## src/rtl/fifo_burst_reader_pkg.sv

```systemverilog
// Shared state encoding and width helpers for the FIFO burst reader.
package fifo_burst_reader_pkg;

  typedef enum logic [1:0] {
    ST_IDLE  = 2'd0,
    ST_ARM   = 2'd1,
    ST_BURST = 2'd2
  } state_t;

  localparam int STAT_W = 16;
  localparam logic [STAT_W-1:0] STAT_MAX = {STAT_W{1'b1}};

  // Width of a counter that must hold values 0..max_val.
  function automatic int cnt_w(input int max_val);
    return (max_val < 1) ? 1 : $clog2(max_val + 1);
  endfunction

endpackage

```

## src/rtl/fifo_burst_reader_out_reg.sv

```systemverilog
// Single-entry output register for the burst stream; holds its word while the
// consumer stalls and reports when a new word may be loaded.
module fifo_burst_out_reg #(
  parameter int DATA_BIT = 16
) (
  input  logic                clk,
  input  logic                rst_n,
  input  logic                i_load,
  input  logic [DATA_BIT-1:0] i_data,
  input  logic                i_sop,
  input  logic                i_eop,
  input  logic                i_ready,
  output logic                o_valid,
  output logic [DATA_BIT-1:0] o_data,
  output logic                o_sop,
  output logic                o_eop,
  output logic                o_can_load
);

  logic                r_valid;
  logic [DATA_BIT-1:0] r_data;
  logic                r_sop;
  logic                r_eop;

  always_ff @(posedge clk or negedge rst_n) begin
    if (!rst_n) begin
      r_valid <= 1'b0;
      r_data  <= '0;
      r_sop   <= 1'b0;
      r_eop   <= 1'b0;
    end else if (i_load) begin
      r_valid <= 1'b1;
      r_data  <= i_data;
      r_sop   <= i_sop;
      r_eop   <= i_eop;
    end else if (r_valid && i_ready) begin
      r_valid <= 1'b0;
    end
  end

  assign o_can_load = !r_valid || i_ready;
  assign o_valid    = r_valid;
  assign o_data     = r_data;
  assign o_sop      = r_sop;
  assign o_eop      = r_eop;

endmodule

```

## src/rtl/fifo_burst_reader.sv

```systemverilog
// Read-side burst drain controller for a FWFT FIFO.
// Optional burst statistics counters: define FIFO_BURST_READER_STAT_EN.
module fifo_burst_reader
  import fifo_burst_reader_pkg::*;
#(
  parameter int DATA_BIT   = 16,
  parameter int DATA_DEPTH = 4,
  parameter int BURST_LEN  = 4,
  parameter int TIMEOUT    = 15
) (
  input  logic                           rd_clk,
  input  logic                           rst_n,
  input  logic [DATA_BIT-1:0]            fifo_rd_data,
  input  logic                           fifo_empty,
  input  logic [DATA_DEPTH-1:0]          fifo_rd_cnt,
  output logic                           fifo_rd_en,
  output logic [DATA_BIT-1:0]            m_data,
  output logic                           m_valid,
  input  logic                           m_ready,
  output logic                           m_sop,
  output logic                           m_eop,
  output logic [$clog2(BURST_LEN):0]     m_len,
`ifdef FIFO_BURST_READER_STAT_EN
  output logic [STAT_W-1:0]              stat_full,
  output logic [STAT_W-1:0]              stat_short,
`endif
  output logic                           busy
);

  localparam int LEN_W  = $clog2(BURST_LEN) + 1;
  localparam int TMR_W  = cnt_w(TIMEOUT);
  localparam int CNT_LO = (DATA_DEPTH > 1) ? $clog2(DATA_DEPTH) : 1;
  localparam int AV_W   = CNT_LO + 1;

  state_t             r_state, w_state_nxt;
  logic [TMR_W-1:0]   r_timer, w_timer_nxt;
  logic [LEN_W-1:0]   r_len, w_len_nxt;
  logic [LEN_W-1:0]   r_rem, w_rem_nxt;
  logic [CNT_LO-1:0]  w_cnt_lo;
  logic [AV_W-1:0]    w_avail;
  logic               w_can_load;
  logic               w_pop;
  logic               w_eop_acc;
  logic               w_unused_cnt;

  // Occupancy reads 0 when the FIFO is full, so a non-empty zero means DATA_DEPTH.
  assign w_cnt_lo     = fifo_rd_cnt[CNT_LO-1:0];
  assign w_avail      = (!fifo_empty && (w_cnt_lo == '0)) ? AV_W'(DATA_DEPTH)
                                                          : {1'b0, w_cnt_lo};
  assign w_unused_cnt = ^fifo_rd_cnt;

  assign w_pop     = (r_state == ST_BURST) && (r_rem != '0) && !fifo_empty && w_can_load;
  assign w_eop_acc = m_valid && m_ready && m_eop;

  always_comb begin
    w_state_nxt = r_state;
    w_timer_nxt = r_timer;
    w_len_nxt   = r_len;
    w_rem_nxt   = r_rem;
    case (r_state)
      ST_IDLE: begin
        w_timer_nxt = '0;
        if (!fifo_empty) w_state_nxt = ST_ARM;
      end
      ST_ARM: begin
        if (r_timer != TMR_W'(TIMEOUT)) w_timer_nxt = r_timer + 1'b1;
        if (w_avail >= AV_W'(BURST_LEN)) begin
          w_state_nxt = ST_BURST;
          w_len_nxt   = LEN_W'(BURST_LEN);
          w_rem_nxt   = LEN_W'(BURST_LEN);
        end else if ((r_timer == TMR_W'(TIMEOUT - 1)) && (w_avail != '0)) begin
          w_state_nxt = ST_BURST;
          w_len_nxt   = LEN_W'(w_avail);
          w_rem_nxt   = LEN_W'(w_avail);
        end else if (fifo_empty) begin
          w_state_nxt = ST_IDLE;
        end
      end
      ST_BURST: begin
        if (w_pop) w_rem_nxt = r_rem - 1'b1;
        // Leave only once the last word has actually been taken downstream.
        if ((r_rem == '0) && w_eop_acc) begin
          w_timer_nxt = '0;
          w_state_nxt = fifo_empty ? ST_IDLE : ST_ARM;
        end
      end
      default: begin
        w_state_nxt = ST_IDLE;
        w_timer_nxt = '0;
      end
    endcase
  end

  always_ff @(posedge rd_clk or negedge rst_n) begin
    if (!rst_n) begin
      r_state <= ST_IDLE;
      r_timer <= '0;
      r_len   <= '0;
      r_rem   <= '0;
    end else begin
      r_state <= w_state_nxt;
      r_timer <= w_timer_nxt;
      r_len   <= w_len_nxt;
      r_rem   <= w_rem_nxt;
    end
  end

  fifo_burst_out_reg #(
    .DATA_BIT (DATA_BIT)
  ) u_out_reg (
    .clk        (rd_clk),
    .rst_n      (rst_n),
    .i_load     (w_pop),
    .i_data     (fifo_rd_data),
    .i_sop      (r_rem == r_len),
    .i_eop      (r_rem == LEN_W'(1)),
    .i_ready    (m_ready),
    .o_valid    (m_valid),
    .o_data     (m_data),
    .o_sop      (m_sop),
    .o_eop      (m_eop),
    .o_can_load (w_can_load)
  );

  assign fifo_rd_en = w_pop;
  assign m_len      = r_len;
  assign busy       = (r_state == ST_ARM) || (r_state == ST_BURST);

`ifdef FIFO_BURST_READER_STAT_EN
  logic [STAT_W-1:0] r_stat_full;
  logic [STAT_W-1:0] r_stat_short;

  always_ff @(posedge rd_clk or negedge rst_n) begin
    if (!rst_n) begin
      r_stat_full  <= '0;
      r_stat_short <= '0;
    end else if (w_eop_acc) begin
      if (r_len == LEN_W'(BURST_LEN)) begin
        if (r_stat_full != STAT_MAX) r_stat_full <= r_stat_full + 1'b1;
      end else begin
        if (r_stat_short != STAT_MAX) r_stat_short <= r_stat_short + 1'b1;
      end
    end
  end

  assign stat_full  = r_stat_full;
  assign stat_short = r_stat_short;
`endif

endmodule

```

## config.mk

```make
export PLATFORM = asap7
export DESIGN_NAME = fifo_burst_reader
export DESIGN_NICKNAME = d
export VERILOG_FILES = /design/src/rtl/fifo_burst_reader_pkg.sv /design/src/rtl/fifo_burst_reader_out_reg.sv /design/src/rtl/fifo_burst_reader.sv
export SDC_FILE = /design/constraint.sdc
export NUM_CORES = 1
export LEC_CHECK = 0
export ABC_CLOCK_PERIOD_IN_PS = 540
export BUFFER_PORTS_ARGS = -buffer_cell BUFx2_ASAP7_75t_R
export CORE_MARGIN = 2.5
export CORE_UTILIZATION = 53
export CORNER = WC
export DETAILED_ROUTE_END_ITERATION = 7
export PLACE_DENSITY = 0.86
export SETUP_SLACK_MARGIN = 5.0
export SYNTH_ARGS = -nofsm -noshare
export SYNTH_HDL_FRONTEND = slang
export SYNTH_SLANG_ARGS = --single-unit
```

## constraint.sdc

```tcl
# times in ps, capacitances in fF
create_clock -name rd_clk -period 540 [get_ports rd_clk]
set_input_delay 108 -clock rd_clk [delete_from_list [all_inputs] [get_ports rd_clk]]
set_output_delay 108 -clock rd_clk [all_outputs]
set_load 2 [all_outputs]
```

Yosys cells after proc, flatten, opt, wreduce, memory -nomap -nowiden
Index checks and enable logic that the tools add are counted.
- bits in registers: 31
- bits of input ports: 24
- output and inout port bits: 24
- logic and storage cells: 64
- $add $sub $neg: 2
- magnitude comparators: 1
- equality and inequality tests: 12
- muxes and demuxes: 17
- reduce and logical (&&, ||, !) cells: 24
- operators with widths (operator ; number):
    3-bit two-way mux ; 4
    2-bit two-way mux ; 5
    1-bit logical AND ; 8
    4-bit two-way mux ; 2
    2-bit != test (second input constant) ; 4
    4-bit != test (second input constant) ; 2
    4-bit one-hot mux with 2 select lines ; 1
    2-bit one-hot mux with 3 select lines ; 1
    3-bit one-hot mux with 2 select lines ; 1
    3-bit AND reduction ; 2
    2-bit nonzero test ; 3
    3-bit nonzero test ; 2
    4-bit by 1-bit adder with 4-bit output (second input constant) ; 1
    4-bit equality test (second input constant) ; 1
    2-bit logical NOT ; 2
    2-bit AND reduction ; 2
    3-bit by 1-bit equality test with 1-bit output (second input constant) ; 1
    3-bit equality test ; 1
    3-bit >= comparator (second input constant) ; 1
    3-bit logical NOT ; 1
    1-bit two-way mux ; 3
    3-bit != test (second input constant) ; 1
    3-bit by 1-bit subtractor with 3-bit output (second input constant) ; 1
    2-bit by 1-bit equality test with 1-bit output (second input constant) ; 1
    3 further kinds ; 5

Depth between registers and ports, before layout
- word-level depth: 8
- depth in mapped cells: 7
- mapped depth without buffers: 5

Cells and area by module
From an unflattened synthesis, not the netlist that was laid out.
- cells, all modules: 173
- area, all modules: 24.319 um^2
- by module, submodules not included (module ; instances ; cells an instance ; area each (um^2) ; seq. area each (um^2)):
    fifo_burst_out_reg ; 1 ; 82 ; 12.203 ; 7.203
    fifo_burst_reader ; 1 ; 91 ; 12.116 ; 4.549

Worst setup path after synthesis
OpenSTA, ideal clock, no wires.
- path kind: reg2out
- from: register r_rem[0]
- to: output fifo_rd_en
- arrival time: 311.4 ps
- path slack: 120.6 ps
- stages on the path, launching flop included: 6
- path buffers: 2
- path through: DFFASRHQNx1 -> BUFx3 -> AND3x1 -> OR5x1 -> INVx1 -> BUFx3
- longest elaborated chain between the ends: 4
- RTL lines (what ; line ; RTL):
    from (decl) ; fifo_burst_reader.sv:38 ; logic [LEN_W-1:0] r_rem, w_rem_nxt;
    from (signal assigned) ; fifo_burst_reader.sv:104 ; r_rem <= w_rem_nxt;
    3-bit nonzero test ; fifo_burst_reader.sv:52 ; assign w_pop = (r_state == ST_BURST) && (r_rem != '0) && !fifo_empty && w_can_load;
    1-bit logical AND (3 in series) ; fifo_burst_reader.sv:52 ;
    to (decl) ; fifo_burst_reader.sv:16 ; output logic fifo_rd_en,
Every way passes these cells.

Final worst setup path
- from: register r_state[0]
- to: output fifo_rd_en
- longest elaborated chain between the ends: 4
- RTL lines (what ; line ; RTL):
    from (decl) ; fifo_burst_reader.sv:35 ; state_t r_state, w_state_nxt;
    from (signal assigned) ; fifo_burst_reader.sv:101 ; r_state <= w_state_nxt;
    2-bit equality test ; fifo_burst_reader.sv:52 ;
    1-bit logical AND (3 in series) ; fifo_burst_reader.sv:52 ;
Every way passes these cells.

==> flow_summary_export.csv <==
group,metric,value,unit
finish,seqCellArea,11.8,um2
power_and_ir_drop,seqPwrFrac,40.9,%
placement,numPortBuffers,45,
finish,fillers,231,
finish,final_nets,271,
clock_network,clock_latency,73,ps
route,wl_m2,174,um
synth,synth_top_flop_cell,"DFFASRHQNx1",
synth,ys_seq_area_share,49.5,%
finish,num_antenna_cells,0,
synth,synth.avg_cell_area,0.141,um2
critical_path,critical_path.max_stage_delay,126,ps
clock_network,ctsResizeCount,0,
global_routing,grt_pass1_vias,1630,
sta,finalCritPeriodShare,93.8,%
power_and_ir_drop,combPwrFrac,41.1,%
placement,hpwlAfterDp,413,um
synth,yosys.area.top_type,"DFFASRHQNx1",
synth,yosysMostFrequentCell,"INVx1",
synth,async_flop_share,100,%
clock_network,ctsLongestPathBuffers,2,
route,first_pass_iters,3,
route,dr_wl_m4,65,um
route,avgRoutedWirePerCell,1.71,um
sta,tns,0,ps
route,wl_m3,238,um
global_routing,grt_max_degree,32,
die,fp.dieH,11.7,um
route,drt-total-wl,506,um
synth,synth_cell_types,27,
clock_network,cts_tree,"built",
global_routing,grt_usage,4.54,%
die,core_area,43.0,um2
route,drt-initial-drc-count,41,
job,max_cap_viol_count,0,
synth,ys_top_cells_by_area,"DFFASRHQNx1 (49%), AO21x1 (9.2%), AND2x2 (7.0%)",
critical_path,slowest_stage,"DFFASRHQNx1",
sta,fmax,1.97,GHz
sta,timing.final.hold_violations,0,
clock_network,cts.sinks,31,
power_and_ir_drop,p_clk_share,18.0,%
critical_path,cp.depth,4,
finish,synthToLayoutAreaGrowth,27.0,%
global_routing,overflow,0,
power_and_ir_drop,p_leak,290,nW
sta,drv_slew,0,
power_and_ir_drop,p_switching,0.0682,mW
sta,rsz0062_at_grt,"false",
synth,yosys_register_bits,31,
synth,netlist_instances,169,
power_and_ir_drop,p_per_area,6530,mW/mm2
route,drc,0,
critical_path,crit_path_end_kind,"output pin",
finish,drive_above_1_share,36.7,%
placement,pre_cts_ws,101,ps
power_and_ir_drop,peakVddDrop,1230,uV
route,top_layer,"M5",
power_and_ir_drop,switching_share,34.6,%
critical_path,ff2ff_path_depth,6,
worst_hold_path,hold_class,"in -> async",
die,ios,48,
sta,worst_pin_slew,201,ps
route,ant_nets,0,
die,die_x,11.7,um
critical_path,worstPathRequired,432,ps
sta,layout_setup_ws,33.2,ps
critical_path,path_delay_family,"flip-flops",
critical_path,cp_common_cell,"INVx1",
route,vias,1716,
clock_network,hold_buffers,0,
critical_path,arrival,399,ps
die,rows,24,
die,initial_core_util,55.2,%
outcome,status,"finished clean",
synth,synth_top_area_share,49.5,%
sta,skew,6.63,ps
finish,multi_input_area,9.75,um2
synth,mappedNetlistArea,23.8,um2
sta,setup_viol,0,
clock_network,cts_buffers,5,
critical_path,worstSetupPathType,"reg -> out",
power_and_ir_drop,internal-power,0.128,mW
sta,post-route-min-period,507,ps
synth,yosys_warnings,1,
global_routing,grt_pass1_wl,797,um
critical_path,cp-start-kind,"flop",
clock_network,cts_root_buffer,"BUFx2",
synth,synthTopCellsByCount,"INVx1 (32), DFFASRHQNx1 (31), AO21x1 (25), AND2x2 (19)",
critical_path,cp.buffers_inverters,3,
sta,slew_headroom,37.1,%
critical_path,cp_max_fo,7,
die,die_area,137,um2
placement,gp_congestion,0.537,
clock_network,htree_levels,2,
route,vias_per_cell,5.80,
clock_network,path_clk_slew,44,ps
clock_network,cts_setup_buffers,0,
critical_path,crit_chain,"INVx1 > OR5x1 > INVx1 > BUFx2",
power by group through the flow:
stage | combinational [mW] | clock [mW] | sequential, mW
global route | 0.0861 | 0.0373 | 0.0815
CTS | 0.0823 | 0.0355 | 0.0807
finish | 0.0810 | 0.0354 | 0.0806
detailed placement | 0.0818 | 0 | 0.0821
floorplan | 0.0588 | 0 | 0.0801
global placement | 0.0810 | 0 | 0.0818
flip-flops by register name (all words and copies together) (netlist names):
name	flops
r_state	2
m_len	3
u_out_reg.o_valid	1
r_rem	3
u_out_reg.o_eop	1
u_out_reg.o_sop	1
r_timer	4
u_out_reg.o_data	16
cell families after synthesis:
kind of cell / synth area share, %
and+or+nand+nor: 18.8
AOI/OAI and AO/OA: 20.2
buffers and inverters: 9.27
DFF: 49.5
xor gates and xnor gates: 2.03
other: 0.184
cells in the final DEF (no fill, tap or decap), types with 3 or more instances in the layout:
master / netlist / routed
AOI21x1: 3 / 3
NAND2x1: 6 / 6
AO21x1: 25 / 25
AND2x2: 19 / 19
TIEHIx1: 1 / 31
OR3x1: 3 / 3
DFFASRHQNx1: 31 / 31
AND4x1: 6 / 6
OA21x2: 5 / 5
XNOR2x2: 3 / 3
INVx1: 32 / 32
BUFx2: 5 / 57
AND3x1: 3 / 3
through the flow:
stage	total power [mW]	instances	util, %	area [um2]	hold slack [ps]
after global routing	0.205	296	70.1	30.2	66.8
after CTS	0.198	296	70.1	30.2	64.4
after global placement	0.163	288	68.3	29.4	102
after detailed placement	0.164	288	68.3	29.4	102
final	0.197	296	70.1	30.2	62.2
after floorplan	0.139	199	-	25.1	79.8
metal layers:
layer	up-vias	track usage [%]
M7	-	0
M2	911	9.42
M4	25	2.43
M5	0	1.76
M3	106	8.63
M1	674	-
M6	0	0
worst paths after layout:
check	startpoint	to	slack (ps)
setup / recovery	r_state[0]$_DFFE_PN0P_	fifo_rd_en	33
hold / removal	rst_n	u_out_reg.o_data[13]$_DFFE_PN0P_	62
setup reg to reg	r_state[0]$_DFFE_PN0P_	r_rem[0]$_DFFE_PN0P_	91
hold reg to reg	r_timer[3]$_DFFE_PN0P_	r_timer[3]$_DFFE_PN0P_	101
max in group asynchronous	rst_n	m_len[2]$_DFFE_PN0P_	427
min in group rd_clk	m_ready	u_out_reg.o_valid$_DFFE_PN0P_	70
final cells by class:
| cell class | count | area share, % |
|---|---|---|
| Inverter | 32 | 4.64 |
| Sequential cell | 31 | 39.0 |
| Clock buffer | 8 | 2.61 |
| Timing Repair Buffer | 51 | 12.3 |
| Tap cell | 48 | 4.64 |
| Multi-Input combinational cell | 95 | 32.3 |
| Tie cell | 31 | 4.49 |
worst register-to-register path, delay by kind of cell, from the launching register on:
family        cells  stage delay, ps
simple gates      3             154
buf+inv           3             141
flops             1             126
Power figures use the tool's default switching activity.
